This design was run with a modified .lib file in place of the original IHP SG13G2 PDK's. Gate delays, capacitances and power were changed (see the excerpt below), so these are not the results of the original IHP SG13G2. The PDK's .lef, .gds and wire RC files are unchanged.

File: src/rtl/filter_stream_if.sv
// Weight-buffer read port and PE weight-stream handshake used by filter_stream_ctrl.
// master = the controller; slave = the buffer/FIFO side.
interface filter_stream_if #(
  parameter int ADDR_W = 12,
  parameter int F      = 4,
  parameter int DATA_W = 8
);
  logic                mem_rd_en;
  logic [ADDR_W-1:0]   mem_rd_addr;
  logic [F*DATA_W-1:0] mem_rd_data;
  logic                wt_valid;
  logic [F*DATA_W-1:0] wt_data;
  logic                wt_last;
  logic                wt_ready;

  modport master (
    output mem_rd_en, mem_rd_addr, wt_valid, wt_data, wt_last,
    input  mem_rd_data, wt_ready
  );

  modport slave (
    input  mem_rd_en, mem_rd_addr, wt_valid, wt_data, wt_last,
    output mem_rd_data, wt_ready
  );
endinterface

File: src/rtl/filter_stream_ctrl.sv
// Fetches the compressed weight segment for a (layer, k) request and streams it to the
// PE weight FIFO through a 2-entry skid buffer; reports filter/input completion levels.
//
// state | meaning
// IDLE  | wait for a request whose tag differs from the last delivered tag
// FETCH | issue buffer reads while read credit is available
// DRAIN | all reads issued; wait for the final beat to be accepted
// DONE  | one cycle; record the delivered tag
module filter_stream_ctrl #(
  parameter int NUM_LAYER = 4,
  parameter int MAX_K     = 64,
  parameter int ADDR_W    = 12,
  parameter int F         = 4,
  parameter int DATA_W    = 8,
  parameter int LEN_W     = 8,
  localparam int KW       = $clog2(MAX_K),
  localparam int LYW      = $clog2(NUM_LAYER) + 1
) (
  input  logic                          clk,
  input  logic                          rst,
  input  logic                          req_filter_valid,
  input  logic [KW-1:0]                 req_filter_k,
  input  logic [LYW-1:0]                req_conv_layer,
  input  logic                          req_input_valid,
  input  logic [NUM_LAYER*ADDR_W-1:0]   cfg_base_addr,
  input  logic [NUM_LAYER*LEN_W-1:0]    cfg_beats_per_k,
  filter_stream_if.master               bus,
  output logic                          input_stream_start,
  input  logic                          input_stream_done,
  output logic                          stream_filter_finish,
  output logic                          stream_input_finish
);

  localparam int TW     = LYW + KW;
  localparam int KOFF_W = KW + LEN_W;

  typedef enum logic [1:0] {IDLE, FETCH, DRAIN, DONE} state_t;

  state_t              state, state_nx;
  logic [TW-1:0]       req_tag, cur_tag, done_tag;
  logic                done_tag_valid;
  logic                new_req;
  logic [ADDR_W-1:0]   base_sel, start_addr, rd_addr;
  logic [LEN_W-1:0]    beats_sel, rd_left, tx_left;
  logic [KOFF_W-1:0]   k_off;
  logic                issue, pop, rd_pend;
  logic [1:0]          in_flight, skid_cnt;
  logic [F*DATA_W-1:0] skid [2];
  logic                wr_ptr, rd_ptr;
  logic                input_started;

  assign req_tag = {req_conv_layer, req_filter_k};
  assign new_req = req_filter_valid && (!done_tag_valid || (req_tag != done_tag));

  // Out-of-range layer numbers select base 0 / zero beats.
  always_comb begin
    base_sel  = '0;
    beats_sel = '0;
    for (int i = 0; i < NUM_LAYER; i++) begin
      if (req_conv_layer == LYW'(i)) begin
        base_sel  = cfg_base_addr[i*ADDR_W +: ADDR_W];
        beats_sel = cfg_beats_per_k[i*LEN_W +: LEN_W];
      end
    end
    k_off      = KOFF_W'(req_filter_k) * KOFF_W'(beats_sel);
    start_addr = base_sel + ADDR_W'(k_off);
  end

  assign bus.wt_valid = (skid_cnt != 2'd0);
  assign bus.wt_data  = skid[rd_ptr];
  assign bus.wt_last  = bus.wt_valid && (tx_left == LEN_W'(1));
  assign pop          = bus.wt_valid && bus.wt_ready;

  // Reads in flight plus beats held after this cycle's pop must leave room in the skid.
  assign in_flight = skid_cnt + {1'b0, rd_pend} - {1'b0, pop};

  always_comb begin
    state_nx = state;
    issue    = 1'b0;
    case (state)
      IDLE: begin
        if (new_req) begin
          state_nx = (beats_sel == '0) ? DONE : FETCH;
        end
      end
      FETCH: begin
        if (in_flight < 2'd2) begin
          issue = 1'b1;
          if (rd_left == LEN_W'(1)) begin
            state_nx = DRAIN;
          end
        end
      end
      DRAIN: begin
        if (pop && (tx_left == LEN_W'(1))) begin
          state_nx = DONE;
        end
      end
      DONE: begin
        state_nx = IDLE;
      end
      default: begin
        state_nx = IDLE;
      end
    endcase
  end

  assign bus.mem_rd_en   = issue;
  assign bus.mem_rd_addr = issue ? rd_addr : '0;

  always_ff @(posedge clk or negedge rst) begin
    if (!rst) begin
      state                <= IDLE;
      cur_tag              <= '0;
      done_tag             <= '0;
      done_tag_valid       <= 1'b0;
      rd_addr              <= '0;
      rd_left              <= '0;
      tx_left              <= '0;
      rd_pend              <= 1'b0;
      skid[0]              <= '0;
      skid[1]              <= '0;
      wr_ptr               <= 1'b0;
      rd_ptr               <= 1'b0;
      skid_cnt             <= 2'd0;
      stream_filter_finish <= 1'b0;
      input_started        <= 1'b0;
      input_stream_start   <= 1'b0;
      stream_input_finish  <= 1'b0;
    end else begin
      state <= state_nx;

      if ((state == IDLE) && new_req) begin
        cur_tag <= req_tag;
        rd_addr <= start_addr;
        rd_left <= beats_sel;
        tx_left <= beats_sel;
      end else begin
        if (issue) begin
          rd_addr <= rd_addr + ADDR_W'(1);
          rd_left <= rd_left - LEN_W'(1);
        end
        if (pop) begin
          tx_left <= tx_left - LEN_W'(1);
        end
      end

      // Buffer data is valid the cycle after the strobe.
      rd_pend <= issue;
      if (rd_pend) begin
        skid[wr_ptr] <= bus.mem_rd_data;
        wr_ptr       <= ~wr_ptr;
      end
      if (pop) begin
        rd_ptr <= ~rd_ptr;
      end
      skid_cnt <= skid_cnt + {1'b0, rd_pend} - {1'b0, pop};

      if (state == DONE) begin
        done_tag       <= cur_tag;
        done_tag_valid <= 1'b1;
      end

      stream_filter_finish <= req_filter_valid && done_tag_valid && (req_tag == done_tag);

      input_stream_start <= req_input_valid && !input_started;
      if (req_input_valid) begin
        input_started <= 1'b1;
      end
      if (input_stream_done) begin
        stream_input_finish <= 1'b1;
      end
    end
  end

endmodule

File: src/flat_wrapper.sv
// flat-port wrapper written by rule: the top's interface ports become plain ports
module filter_stream_ctrl_flat 
#(
  parameter int NUM_LAYER = 4,
  parameter int MAX_K     = 64,
  parameter int ADDR_W    = 12,
  parameter int F         = 4,
  parameter int DATA_W    = 8,
  parameter int LEN_W     = 8,
  localparam int KW       = $clog2(MAX_K),
  localparam int LYW      = $clog2(NUM_LAYER) + 1
)
  (clk, rst, req_filter_valid, req_filter_k, req_conv_layer, req_input_valid, cfg_base_addr, cfg_beats_per_k, input_stream_start, input_stream_done, stream_filter_finish, stream_input_finish, bus_mem_rd_en, bus_mem_rd_addr, bus_wt_valid, bus_wt_data, bus_wt_last, bus_mem_rd_data, bus_wt_ready);
  filter_stream_if #(.ADDR_W(ADDR_W), .F(F), .DATA_W(DATA_W)) bus_i ();
  input  logic clk;
  input  logic rst;
  input  logic req_filter_valid;
  input  logic [KW-1:0] req_filter_k;
  input  logic [LYW-1:0] req_conv_layer;
  input  logic req_input_valid;
  input  logic [NUM_LAYER*ADDR_W-1:0] cfg_base_addr;
  input  logic [NUM_LAYER*LEN_W-1:0] cfg_beats_per_k;
  output logic input_stream_start;
  input  logic input_stream_done;
  output logic stream_filter_finish;
  output logic stream_input_finish;
  output wire logic [$bits(bus_i.mem_rd_en)-1:0] bus_mem_rd_en;
  output wire logic [$bits(bus_i.mem_rd_addr)-1:0] bus_mem_rd_addr;
  output wire logic [$bits(bus_i.wt_valid)-1:0] bus_wt_valid;
  output wire logic [$bits(bus_i.wt_data)-1:0] bus_wt_data;
  output wire logic [$bits(bus_i.wt_last)-1:0] bus_wt_last;
  input wire logic [$bits(bus_i.mem_rd_data)-1:0] bus_mem_rd_data;
  input wire logic [$bits(bus_i.wt_ready)-1:0] bus_wt_ready;
  assign bus_mem_rd_en = bus_i.mem_rd_en;
  assign bus_mem_rd_addr = bus_i.mem_rd_addr;
  assign bus_wt_valid = bus_i.wt_valid;
  assign bus_wt_data = bus_i.wt_data;
  assign bus_wt_last = bus_i.wt_last;
  assign bus_i.mem_rd_data = bus_mem_rd_data;
  assign bus_i.wt_ready = bus_wt_ready;
  filter_stream_ctrl #(.NUM_LAYER(NUM_LAYER), .MAX_K(MAX_K), .ADDR_W(ADDR_W), .F(F), .DATA_W(DATA_W), .LEN_W(LEN_W)) u_core (.clk(clk), .rst(rst), .req_filter_valid(req_filter_valid), .req_filter_k(req_filter_k), .req_conv_layer(req_conv_layer), .req_input_valid(req_input_valid), .cfg_base_addr(cfg_base_addr), .cfg_beats_per_k(cfg_beats_per_k), .bus(bus_i), .input_stream_start(input_stream_start), .input_stream_done(input_stream_done), .stream_filter_finish(stream_filter_finish), .stream_input_finish(stream_input_finish));
endmodule
File: config.mk
export PLATFORM = ihp-sg13g2
export DESIGN_NAME = filter_stream_ctrl_flat
export DESIGN_NICKNAME = d
export VERILOG_FILES = /design/src/rtl/filter_stream_if.sv /design/src/rtl/filter_stream_ctrl.sv /design/src/flat_wrapper.sv
export SDC_FILE = /design/constraint.sdc
export NUM_CORES = 1
export LEC_CHECK = 0
export BUFFER_PORTS_ARGS = -buffer_cell sg13g2_buf_2
export CORE_MARGIN = 20
export CORE_UTILIZATION = 52
export DETAILED_ROUTE_END_ITERATION = 8
export LIB_FILES = /design/modified/sg13g2_stdcell_typ_1p20V_25C.lib
export PLACE_DENSITY = 0.78
export SETUP_SLACK_MARGIN = 0.5
export SLEW_MARGIN = 25
export SYNTH_ARGS = -nofsm -noshare
export SYNTH_HDL_FRONTEND = slang
export SYNTH_SLANG_ARGS = --single-unit
export TNS_END_PERCENT = 20
File: constraint.sdc
create_clock -name clk -period 2.7 [get_ports clk]
set_input_delay 0.405 -clock clk [delete_from_list [all_inputs] [get_ports clk]]
set_output_delay 0.405 -clock clk [all_outputs]
set_load 0.1 [all_outputs]
File: ihp-sg13g2_excerpts/config.mk
# Some lines of ihp-sg13g2/config.mk
# The design's config.mk overrides what is set with ?=.
export DONT_USE_CELLS += \
sg13g2_lgcp_1 \
sg13g2_sighold \
sg13g2_slgcp_1 \
sg13g2_dfrbp_2
export MIN_ROUTING_LAYER    ?= Metal2
export MAX_ROUTING_LAYER    ?= Metal5
File: ihp-sg13g2_excerpts/tech.lef
# Some lines of ihp-sg13g2/lef/sg13g2_tech.lef
LAYER Metal2
  TYPE ROUTING ;
  DIRECTION VERTICAL ;
  PITCH 0.48 ;
  WIDTH 0.20 ;
END Metal2
LAYER Metal3
  TYPE ROUTING ;
  DIRECTION HORIZONTAL ;
  PITCH 0.42 ;
  WIDTH 0.20 ;
END Metal3
LAYER Metal4
  TYPE ROUTING ;
  DIRECTION VERTICAL ;
  PITCH 0.48 ;
  WIDTH 0.20 ;
END Metal4
LAYER Metal5
  TYPE ROUTING ;
  DIRECTION HORIZONTAL ;
  PITCH 0.42 ;
  WIDTH 0.20 ;
END Metal5
# Some lines of ihp-sg13g2/lef/sg13g2_stdcell.lef
SITE CoreSite
  CLASS CORE ;
  SIZE 0.48 BY 3.78 ;
END CoreSite
File: ihp-sg13g2_excerpts/setRC.tcl
# Some lines of ihp-sg13g2/setRC.tcl
# Resistance in kohm and capacitance in pF, per um of wire. Final timing uses extracted values instead.
set_layer_rc -layer Metal2 -resistance 2.53519E-03 -capacitance 1.69121E-04
set_layer_rc -layer Metal3 -resistance 1.54329E-03 -capacitance 1.82832E-04
set_layer_rc -layer Metal4 -resistance 6.31424E-04 -capacitance 1.66454E-04
set_layer_rc -layer Metal5 -resistance 6.84051E-04 -capacitance 8.57431E-05
set_wire_rc -signal -resistance 2.07259E-03 -capacitance 1.73072E-04
set_wire_rc -clock -resistance 2.48603E-03 -capacitance 1.44812E-04
File: ihp-sg13g2_excerpts/modified/cells.lib
/* Modified .lib (not the original IHP SG13G2 values) */
/* An excerpt, not the whole library; the values are the modified ones that the flow read. Cells:
   for some kinds of gate, the type with the most instances after synthesis. Some cells of the worst
   setup path after synthesis are included. Delay tables are given for some arcs of that path, cut
   to the rows and columns near its slews and loads. Where several tables fit an arc's edges, the
   slowest sets its delay; tables that set no delay on this path are left out. Further tables are
   examples, with their first few index points only. Other cells, attributes and tables are omitted.
   */
/* /design/modified/sg13g2_stdcell_typ_1p20V_25C.lib (modified) */
library (sg13g2_stdcell_typ_1p20V_25C) {
  delay_model : table_lookup;
  capacitive_load_unit (1,pf);
  leakage_power_unit : "1pW";
  time_unit : "1ns";
  voltage_unit : "1V";
  nom_voltage : 1.2;
  power_lut_template (POWER_7x7ds1) {
    variable_1 : input_transition_time;
    variable_2 : total_output_net_capacitance;
  }
  lu_table_template (TIMING_DELAY_7x7ds1) {
    variable_1 : input_net_transition;
    variable_2 : total_output_net_capacitance;
  }
  power_lut_template (passive_POWER_7x1ds1) {
    variable_1 : input_transition_time;
  }
  cell (sg13g2_a21oi_1) {
    area : 9.072;
    cell_leakage_power : 108.753;
    pin (Y) {
      direction : "output";
      function : "!((A1*A2)+B1)";
      max_capacitance : 0.3;
    }
    pin (A1) {
      direction : "input";
      capacitance : 0.00274267;
    }
    pin (A2) {
      direction : "input";
      capacitance : 0.00277504;
    }
    pin (B1) {
      direction : "input";
      capacitance : 0.00261924;
    }
  }
  cell (sg13g2_a221oi_1) {
    area : 14.5152;
    pin (Y) {
      direction : "output";
      function : "!((A1*A2)+(B1*B2)+C1)";
      max_capacitance : 0.3;
      timing () {
        related_pin : "B2";
        timing_sense : negative_unate;
        timing_type : combinational;
        when : "(A1 * !A2 * B1 * !C1)";
        cell_rise (TIMING_DELAY_7x7ds1) {
          index_1 ("0.0966, 0.174");
          index_2 ("0.001, 0.0234, 0.039");
          values ( \
            "0.111739, 0.276824, 0.389644", \
            "0.129141, 0.29876, 0.411717" \
          );
        }
      }
    }
    pin (A1) {
      direction : "input";
      capacitance : 0.00269956;
    }
    pin (A2) {
      direction : "input";
      capacitance : 0.00273225;
    }
    pin (B1) {
      direction : "input";
      capacitance : 0.00266132;
    }
    pin (B2) {
      direction : "input";
      capacitance : 0.00274874;
    }
    pin (C1) {
      direction : "input";
      capacitance : 0.00259887;
    }
  }
  cell (sg13g2_and2_1) {
    area : 9.072;
    cell_leakage_power : 89.4465;
    pin (X) {
      direction : "output";
      function : "(A*B)";
      max_capacitance : 0.3;
    }
    pin (A) {
      direction : "input";
      capacitance : 0.00259341;
    }
    pin (B) {
      direction : "input";
      capacitance : 0.00258684;
    }
  }
  cell (sg13g2_and4_1) {
    area : 14.5152;
    pin (X) {
      direction : "output";
      function : "(A*B*C*D)";
      max_capacitance : 0.3;
      timing () {
        related_pin : "B";
        timing_sense : positive_unate;
        timing_type : combinational;
        cell_fall (TIMING_DELAY_7x7ds1) {
          index_1 ("0.0966, 0.174");
          index_2 ("0.001, 0.0234, 0.039");
          values ( \
            "0.151274, 0.234625, 0.28453", \
            "0.186662, 0.272433, 0.322431" \
          );
        }
      }
    }
    pin (A) {
      direction : "input";
      capacitance : 0.00241717;
    }
    pin (B) {
      direction : "input";
      capacitance : 0.00254571;
    }
    pin (C) {
      direction : "input";
      capacitance : 0.00254101;
    }
    pin (D) {
      direction : "input";
      capacitance : 0.00254913;
    }
  }
  cell (sg13g2_buf_1) {
    area : 7.2576;
    cell_leakage_power : 112.523;
    pin (X) {
      direction : "output";
      function : "A";
      max_capacitance : 0.3;
    }
    pin (A) {
      direction : "input";
      capacitance : 0.00235393;
    }
  }
  cell (sg13g2_buf_16) {
    area : 45.36;
    pin (X) {
      direction : "output";
      function : "A";
      max_capacitance : 4.8;
      timing () {
        related_pin : "A";
        timing_sense : positive_unate;
        timing_type : combinational;
        cell_fall (TIMING_DELAY_7x7ds1) {
          index_1 ("0.0186, 0.0966, 0.174");
          index_2 ("0.001, 0.3744");
          values ( \
            "0.0542857, 0.111422", \
            "0.086135, 0.144384", \
            "0.107282, 0.167286" \
          );
        }
      }
    }
    pin (A) {
      direction : "input";
      capacitance : 0.0177319;
    }
  }
  cell (sg13g2_dfrbpq_1) {
    area : 48.9888;
    cell_leakage_power : 459.464;
    pin (Q) {
      direction : "output";
      function : "IQ";
      max_capacitance : 0.3;
      timing () {
        related_pin : "CLK";
        timing_sense : non_unate;
        timing_type : rising_edge;
        cell_rise (TIMING_DELAY_7x7ds1) {
          index_1 ("0.0186, 0.0966, 0.174");
          index_2 ("0.001, 0.0234, 0.039");
          values ( \
            "0.154749, 0.21934, 0.262223", \
            "0.191944, 0.257105, 0.300103", \
            "0.217356, 0.282398, 0.325384" \
          );
        }
      }
    }
    pin (CLK) {
      direction : "input";
      capacitance : 0.00243732;
      internal_power () {
        rise_power (passive_POWER_7x1ds1) {
          index_1 ("0.0186, 0.0966");
          values ( \
            "0.010384, 0.0100209" \
          );
        }
      }
    }
    pin (D) {
      direction : "input";
      capacitance : 0.00124927;
    }
    pin (RESET_B) {
      direction : "input";
      capacitance : 0.00447626;
    }
    ff (IQ,IQN) {
      clear : "RESET_B'";
      clocked_on : "CLK";
      next_state : "D";
    }
  }
  cell (sg13g2_inv_1) {
    area : 5.4432;
    cell_leakage_power : 38.432;
    pin (Y) {
      direction : "output";
      function : "!(A)";
      max_capacitance : 0.3;
      timing () {
        related_pin : "A";
        timing_sense : negative_unate;
        timing_type : combinational;
        cell_rise (TIMING_DELAY_7x7ds1) {
          index_1 ("0.0186, 0.0966, 0.174");
          index_2 ("0.001, 0.0234, 0.039");
          values ( \
            "0.0185082, 0.0764072, 0.115323", \
            "0.0358501, 0.114641, 0.155108", \
            "0.0445134, 0.144927, 0.190113" \
          );
        }
      }
    }
    pin (A) {
      direction : "input";
      capacitance : 0.00235131;
    }
  }
  cell (sg13g2_mux2_1) {
    area : 18.144;
    cell_leakage_power : 280.826;
    pin (X) {
      direction : "output";
      function : "(!S*A0)+(S*A1)";
      max_capacitance : 0.3;
      timing () {
        related_pin : "S";
        timing_sense : negative_unate;
        timing_type : combinational;
        when : "(A0 * !A1)";
        cell_fall (TIMING_DELAY_7x7ds1) {
          index_1 ("0.0186, 0.0966, 0.174, 0.3294");
          index_2 ("0.001, 0.0234, 0.039");
          values ( \
            "0.166328, 0.245621, 0.288973", \
            "0.20639, 0.285596, 0.329095", \
            "0.231919, 0.310984, 0.354661", \
            "0.268538, 0.347716, 0.391273" \
          );
        }
      }
      internal_power () {
        related_pin : "S";
        rise_power (POWER_7x7ds1) {
          index_1 ("0.0186, 0.0966");
          index_2 ("0.001, 0.0234, 0.039");
          values ( \
            "0.00907677, 0.00945737, 0.00948487", \
            "0.00898543, 0.00934673, 0.00940513" \
          );
        }
      }
    }
    pin (A0) {
      direction : "input";
      capacitance : 0.00266933;
    }
    pin (A1) {
      direction : "input";
      capacitance : 0.00276923;
    }
    pin (S) {
      direction : "input";
      capacitance : 0.0048483;
    }
  }
  cell (sg13g2_nand2_1) {
    area : 7.2576;
    cell_leakage_power : 54.4346;
    pin (Y) {
      direction : "output";
      function : "!(A*B)";
      max_capacitance : 0.3;
    }
    pin (A) {
      direction : "input";
      capacitance : 0.00297251;
    }
    pin (B) {
      direction : "input";
      capacitance : 0.00306746;
    }
  }
  cell (sg13g2_nand4_1) {
    area : 10.8864;
    pin (Y) {
      direction : "output";
      function : "!(A*B*C*D)";
      max_capacitance : 0.3;
      timing () {
        related_pin : "D";
        timing_sense : negative_unate;
        timing_type : combinational;
        cell_fall (TIMING_DELAY_7x7ds1) {
          index_1 ("0.0186, 0.0966, 0.174");
          index_2 ("0.001, 0.0234");
          values ( \
            "0.103695, 0.326113", \
            "0.135993, 0.362481", \
            "0.158125, 0.391795" \
          );
        }
      }
    }
    pin (A) {
      direction : "input";
      capacitance : 0.00295716;
    }
    pin (B) {
      direction : "input";
      capacitance : 0.00310065;
    }
    pin (C) {
      direction : "input";
      capacitance : 0.00311994;
    }
    pin (D) {
      direction : "input";
      capacitance : 0.00308932;
    }
  }
  cell (sg13g2_nor2_1) {
    area : 7.2576;
    cell_leakage_power : 70.485;
    pin (Y) {
      direction : "output";
      function : "!(A+B)";
      max_capacitance : 0.3;
    }
    pin (A) {
      direction : "input";
      capacitance : 0.00252376;
    }
    pin (B) {
      direction : "input";
      capacitance : 0.00242282;
    }
  }
  cell (sg13g2_nor4_2) {
    area : 21.7728;
    pin (Y) {
      direction : "output";
      function : "!(A+B+C+D)";
      max_capacitance : 0.6;
      timing () {
        related_pin : "C";
        timing_sense : negative_unate;
        timing_type : combinational;
        cell_rise (TIMING_DELAY_7x7ds1) {
          index_1 ("0.0186, 0.0966");
          index_2 ("0.001, 0.0468");
          values ( \
            "0.109788, 0.439807", \
            "0.138198, 0.471155" \
          );
        }
      }
    }
    pin (A) {
      direction : "input";
      capacitance : 0.00477987;
    }
    pin (B) {
      direction : "input";
      capacitance : 0.00474524;
    }
    pin (C) {
      direction : "input";
      capacitance : 0.00470781;
    }
    pin (D) {
      direction : "input";
      capacitance : 0.0045932;
    }
  }
  cell (sg13g2_o21ai_1) {
    area : 9.072;
    cell_leakage_power : 162.099;
    pin (Y) {
      direction : "output";
      function : "!((A1+A2)*B1)";
      max_capacitance : 0.3;
      timing () {
        related_pin : "A1";
        timing_sense : negative_unate;
        timing_type : combinational;
        cell_rise (TIMING_DELAY_7x7ds1) {
          index_1 ("0.0186, 0.0966");
          index_2 ("0.001, 0.0234");
          values ( \
            "0.0581521, 0.194555", \
            "0.082953, 0.222748" \
          );
        }
      }
    }
    pin (A1) {
      direction : "input";
      capacitance : 0.00360756;
    }
    pin (A2) {
      direction : "input";
      capacitance : 0.00357444;
    }
    pin (B1) {
      direction : "input";
      capacitance : 0.0034343;
    }
  }
  cell (sg13g2_or2_1) {
    area : 9.072;
    cell_leakage_power : 81.5754;
    pin (X) {
      direction : "output";
      function : "(A+B)";
      max_capacitance : 0.3;
    }
    pin (A) {
      direction : "input";
      capacitance : 0.00254281;
    }
    pin (B) {
      direction : "input";
      capacitance : 0.00236603;
    }
  }
  cell (sg13g2_or3_1) {
    area : 12.7008;
    pin (X) {
      direction : "output";
      function : "(A+B+C)";
      max_capacitance : 0.3;
      timing () {
        related_pin : "A";
        timing_sense : positive_unate;
        timing_type : combinational;
        cell_fall (TIMING_DELAY_7x7ds1) {
          index_1 ("0.0186, 0.0966, 0.174");
          index_2 ("0.001, 0.0234");
          values ( \
            "0.110361, 0.172564", \
            "0.132778, 0.19511", \
            "0.148426, 0.21174" \
          );
        }
      }
    }
    pin (A) {
      direction : "input";
      capacitance : 0.00267206;
    }
    pin (B) {
      direction : "input";
      capacitance : 0.00260346;
    }
    pin (C) {
      direction : "input";
      capacitance : 0.00247517;
    }
  }
  cell (sg13g2_xnor2_1) {
    area : 14.5152;
    cell_leakage_power : 231.773;
    pin (Y) {
      direction : "output";
      function : "!(A^B)";
      max_capacitance : 0.3;
      timing () {
        related_pin : "A";
        timing_sense : non_unate;
        timing_type : combinational;
        cell_rise (TIMING_DELAY_7x7ds1) {
          index_1 ("0.0186, 0.0966");
          index_2 ("0.001, 0.0234, 0.039");
          values ( \
            "0.0527642, 0.180823, 0.268057", \
            "0.0794797, 0.212026, 0.299613" \
          );
        }
      }
      internal_power () {
        related_pin : "B";
        rise_power (POWER_7x7ds1) {
          index_1 ("0.0186, 0.0966");
          index_2 ("0.001, 0.0234");
          values ( \
            "0.00517053, 0.00514904", \
            "0.00495136, 0.00505383" \
          );
        }
      }
    }
    pin (A) {
      direction : "input";
      capacitance : 0.00517205;
    }
    pin (B) {
      direction : "input";
      capacitance : 0.00468125;
    }
  }
}
# results with the modified .lib
# Cells and area after synthesis, for the excerpt's cell types
[synth_cells_by_type]
columns = ["lib_cell", "count", "total_area_um2"]
rows = [
  ["mux2_1", 130, 2358.7],
  ["dfrbpq_1", 122, 5976.6],
  ["nand2_1", 95, 689.5],
  ["xnor2_1", 59, 856.4],
  ["and2_1", 56, 508.0],
  ["o21ai_1", 54, 489.9],
  ["buf_1", 52, 377.4],
  ["nor2_1", 51, 370.1],
  ["a21oi_1", 48, 435.5],
  ["a221oi_1", 15, 217.7],
  ["or2_1", 15, 136.1],
  ["or3_1", 14, 177.8],
  ["inv_1", 14, 76.2],
  ["nand4_1", 13, 141.5],
  ["and4_1", 10, 145.2],
  ["buf_16", 1, 45.4],
  ["nor4_2", 1, 21.8],
  ["types not in the excerpt (23)", 230, 3118.2],
  ["all cells", 980, 16142.0],
]

# Slew, load and delay along the worst setup path after synthesis
# OpenSTA, ideal clock, no wires.
[synth_path_start]
path_type = "input -> register"
input_arrival_ns = 0.4050
[synth_arcs]
columns = ["lib_cell", "arc", "edge_in_out", "in_slew_ns", "output_load_pF", "cell_delay_ns"]
rows = [
  ["buf_16", "A->X", "fall->fall", 0.0000, 0.0484, 0.0539],
  ["mux2_1", "S->X", "fall->rise", 0.0210, 0.0032, 0.1480],
  ["nand3_1", "C->Y", "rise->fall", 0.0382, 0.0105, 0.1522],
  ["and4_1", "B->X", "fall->fall", 0.1434, 0.0062, 0.1922],
  ["or3_1", "A->X", "fall->fall", 0.0496, 0.0037, 0.1268],
  ["buf_4", "A->X", "fall->fall", 0.0304, 0.0154, 0.0672],
  ["mux2_2", "S->X", "fall->rise", 0.0234, 0.0196, 0.1934],
  ["mux2_1", "S->X", "rise->fall", 0.0726, 0.0035, 0.2029],
  ["o21ai_1", "A1->Y", "fall->rise", 0.0444, 0.0092, 0.1167],
  ["nand4_1", "D->Y", "rise->fall", 0.1117, 0.0054, 0.1853],
  ["a221oi_1", "B2->Y", "fall->rise", 0.1278, 0.0095, 0.1824],
  ["nor3_2", "C->Y", "rise->fall", 0.1573, 0.0084, 0.0812],
  ["o21ai_1", "A1->Y", "fall->rise", 0.0559, 0.0102, 0.1269],
  ["mux2_1", "S->X", "rise->fall", 0.1218, 0.0047, 0.2277],
  ["nor4_2", "C->Y", "fall->rise", 0.0485, 0.0012, 0.1224],
]
[synth_path_end]
arrival_time_ns = 2.5844
required_ns = 2.5623
setup_slack_ns = -0.0221

# results with the modified .lib
==> results.sh <==
export IMPL_cp_max_fo=7
export IMPL_layout_drive_gt1_share=0.220
export IMPL_r2r_end="u_core.rd_addr[11]"
export IMPL_final_common_cell="sg13g2_buf_1"
export IMPL_yosys_most_used_dff="sg13g2_dfrbpq_1"
export IMPL_routed_wirelength_um=37500
export IMPL_number_of_hold_violations_in_the_final_report=0
export IMPL_hold_end="u_core.stream_input_finish"
export IMPL_final_util=0.715
export IMPL_fillerInstances=1349
export IMPL_floorplan_die_width_um=216
export IMPL_min_delay_path_class="input port to register"
export IMPL_timing_hold_worst_start="input_stream_done"
export IMPL_fmax_mhz=405
export IMPL_cts_sinks=122
export IMPL_die_height_um=216
export IMPL_total_track_usage=0.105
export IMPL_tapcell_inserted=0
export IMPL_r2r_worst_path_cells=15
export IMPL_worstReg2RegStart="u_core.skid_cnt[0]"
export IMPL_worst_setup_slack_post_dpl_ns=-0.259
export IMPL_critPathArrivalTime_ns=2.67
export IMPL_timing_setup_tns_ns=0
export IMPL_numPortBuffers=176
export IMPL_cell_internal_pwr_mw=6.60
export IMPL_post_syn_instances=980
export IMPL_clk_transition_reported_paths_ns=0.02
export IMPL_sequentialPowerShare=0.353
export IMPL_insertion_delay_ns=0.33
export IMPL_initial_utilization=0.540
export IMPL_setup_violations_final=0
export IMPL_vdd_ir_drop_worst_uv=14200
export IMPL_post_layout_total_power_mw=10.7
export IMPL_clock_power_share=0.211
export IMPL_gp_congestion=0.614
export IMPL_endpoint_kind="register"
export IMPL_timing_critical_path_required_ns=2.90
export IMPL_first_pass_iters=4
export IMPL_nets=1582
export IMPL_ys_warns=1
export IMPL_startpoint_class="input port"
export IMPL_layout_area_overhead_vs_synth_pct=32.4
export IMPL_count_of_non_filler_cells_in_the_finished_layout=1459
export IMPL_grt_start_max_net_pins=17
export IMPL_post_synth_cell_area_avg_um2=16.5
export IMPL_syn_nets=1107
export IMPL_worst_hold_path_depth=2
export IMPL_max_capacitance_violation_total=0
export IMPL_power_switching_mw=4.11
export IMPL_total_half_perimeter_wirelength_after_legalization_and_detailed_placement_um=29500
export IMPL_cts_tree="built"
export IMPL_ant_nets=0
export IMPL_dr_total_vias=8722
export IMPL_drcViolationCount=0
export IMPL_finalMaxSlewViolations=0
export IMPL_finClkSkew_ns=0.0268
export IMPL_number_of_synthesized_register_bits=122
export IMPL_final_period_utilization=0.915
export IMPL_power_per_cell_area_nw_per_um2=501
export IMPL_rows=45
export IMPL_max_slew_worst_pin_slew_ns=0.450
export IMPL_slew_limit_headroom=0.821
export IMPL_number_of_antenna_violations_at_the_first_check_in_global_routing=0
export IMPL_antennaDiodeCount=0
export IMPL_setup_slack_ns=0.230
export IMPL_clock_root_buffer="sg13g2_buf_8"
export IMPL_final_cell_mix="sg13g2_buf_1 (279), sg13g2_buf_2 (217), sg13g2_mux2_1 (128)"
export IMPL_cts_buffer_depth=3
export IMPL_setup_repair_after_global_routing_missed_its_margin="yes"
export IMPL_post_drt_via_cell_ratio=5.98
export IMPL_fin_area_um2=21400
export IMPL_first_pass_grt_wire_length_um=58500
export IMPL_synth_area_um2=16100
export IMPL_post_dp_cell_area_um2=19200
export IMPL_p_leak_nw=618
export IMPL_outcome="complete, but fails checks"
export IMPL_power_frac_comb=0.436
export IMPL_worstSetupPathType="input port to register"
export IMPL_timing_hold_ws_ns=0.230
export IMPL_drt_initial_drc_count=501
export IMPL_first_global_vias=8832
export IMPL_placed_cells_incl_taps=1361
export IMPL_top_level_ports=177
export IMPL_distinct_cells_synth=40
export IMPL_failed_checks="max-fanout violations"
export IMPL_die_area_um2=46700
export IMPL_yosysSeqAreaShare=0.370
export IMPL_r2r_setup_slack_ns=0.28
export IMPL_fanout_violations=1
export IMPL_p_sw_frac=0.384
export IMPL_design_core_area_um2=29900
export IMPL_route_detailed_wl_per_inst_um=25.7
export IMPL_final_min_clock_period_ns=2.47
export IMPL_gr_total_overflow=0
export IMPL_cts_htree_levels=5
export IMPL_clock_buffer_count_from_cts=49
logic make-up (layout without fill, tap and decap cells):
group / count (synthesis) / after routing / share of synthesized area
simple gates: 368 / 368 / 0.205
compound gates: 155 / 155 / 0.0985
mux: 152 / 152 / 0.196
flops: 122 / 122 / 0.370
xor+xnor: 92 / 92 / 0.0827
buf+inv: 91 / 570 / 0.0481
worst max-delay path, stage by stage:
cell	delay (ns)
sg13g2_buf_16	0.06
sg13g2_buf_16	0.06
sg13g2_mux4_1	0.28
sg13g2_and2_2	0.20
sg13g2_xnor2_1	0.15
sg13g2_buf_1	0.11
sg13g2_xnor2_1	0.09
sg13g2_xnor2_1	0.13
sg13g2_buf_1	0.10
sg13g2_o21ai_1	0.09
sg13g2_nand3_1	0.06
sg13g2_buf_2	0.09
sg13g2_nand3_1	0.15
sg13g2_nand2_1	0.11
sg13g2_nand2_1	0.08
sg13g2_a221oi_1	0.18
sg13g2_nand3b_1	0.15
sg13g2_and4_1	0.19
registers in the layout (all words and copies together) (netlist names), 2 cells and up:
| name | cells |
|---|---|
| u_core.skid_cnt | 2 |
| u_core.cur_tag | 9 |
| u_core.rd_addr | 12 |
| u_core.tx_left | 8 |
| u_core.skid | 64 |
| u_core.done_tag | 9 |
| u_core.rd_left | 8 |
| u_core.state | 2 |
metal layers:
layer | share of wire | wire length, um | track usage | up-vias
Metal1 | - | - | - | 4526
Metal2 | 0.56 | 20900 | 0.273 | 3984
Metal3 | 0.41 | 15400 | 0.157 | 212
Metal4 | 0.031 | 1160 | 0.000747 | 0
Metal5 | 0 | 0 | 0 | -
power groups by stage:
stage          combinational (mW)  clock [mW]  sequential, mW
2_1_floorplan                3.61           0            3.66
3_3_place_gp                 4.50           0            3.74
3_5_place_dp                 4.58           0            3.78
4_1_cts                      4.65        2.27            3.79
5_1_grt                      4.96        2.37            3.85
6_report                     4.67        2.26            3.78
final cells by class:
class	count	area (um2)	share of cell area
Timing Repair Buffer	500	4250	0.199
Multi-Input combinational cell	767	9510	0.445
Inverter	15	85.3	0.00399
Clock buffer	55	1560	0.0729
Sequential cell	122	5980	0.280
cells in the mapped netlist (3+ instances only):
| cell | n | area, um2 |
|---|---|---|
| sg13g2_mux2_1 | 130 | 2360 |
| sg13g2_nand3_1 | 29 | 263 |
| sg13g2_mux4_1 | 20 | 762 |
| sg13g2_o21ai_1 | 54 | 490 |
| sg13g2_and2_1 | 56 | 508 |
| sg13g2_nor2b_1 | 19 | 172 |
| sg13g2_xor2_1 | 33 | 479 |
| sg13g2_a21oi_1 | 48 | 435 |
| sg13g2_nor2_1 | 51 | 370 |
| sg13g2_and4_1 | 10 | 145 |
| sg13g2_dfrbpq_1 | 122 | 5980 |
| sg13g2_or3_1 | 14 | 178 |
| sg13g2_or2_1 | 15 | 136 |
| sg13g2_or4_1 | 4 | 58.1 |
| sg13g2_xnor2_1 | 59 | 856 |
| sg13g2_nand2_1 | 95 | 689 |
| sg13g2_buf_1 | 52 | 377 |
| sg13g2_nor4_1 | 7 | 76.2 |
| sg13g2_nand2b_1 | 16 | 145 |
| sg13g2_buf_4 | 6 | 87.1 |
| sg13g2_a221oi_1 | 15 | 218 |
| sg13g2_and3_1 | 4 | 50.8 |
| sg13g2_buf_2 | 15 | 136 |
| sg13g2_nand4_1 | 13 | 142 |
| sg13g2_inv_1 | 14 | 76.2 |
| sg13g2_a21o_1 | 19 | 241 |
| sg13g2_nor3_1 | 22 | 200 |
| sg13g2_a22oi_1 | 19 | 206 |
| sg13g2_and3_2 | 3 | 38.1 |
worst max-delay path by stage:
stage                     slack (ns)            endpoint  cells past startpoint         startpoint
after floorplan                 0.04   u_core.rd_addr[9]                     15  req_conv_layer[1]
after detailed placement       -0.26  u_core.rd_addr[10]                     16  req_conv_layer[0]
after CTS                       0.25  u_core.rd_addr[10]                     18  req_conv_layer[1]
after global placement         -0.15  u_core.rd_addr[10]                     15  req_conv_layer[0]
after global routing            0.10   u_core.rd_addr[8]                     20  req_conv_layer[0]
final                           0.23  u_core.rd_addr[10]                     18  req_conv_layer[0]
timing repair:
action / CTS / global route
resized for setup: 21 / 36
hold buffers: 0 / 0
gates cloned: 0 / 0
setup buffers: 20 / 23
endpoints found under the hold margin: 0 / 0
pin swaps: 32 / 45
endpoints found under the setup margin: 7 / 15
Note: power is estimated with default switching activity, not from simulation.
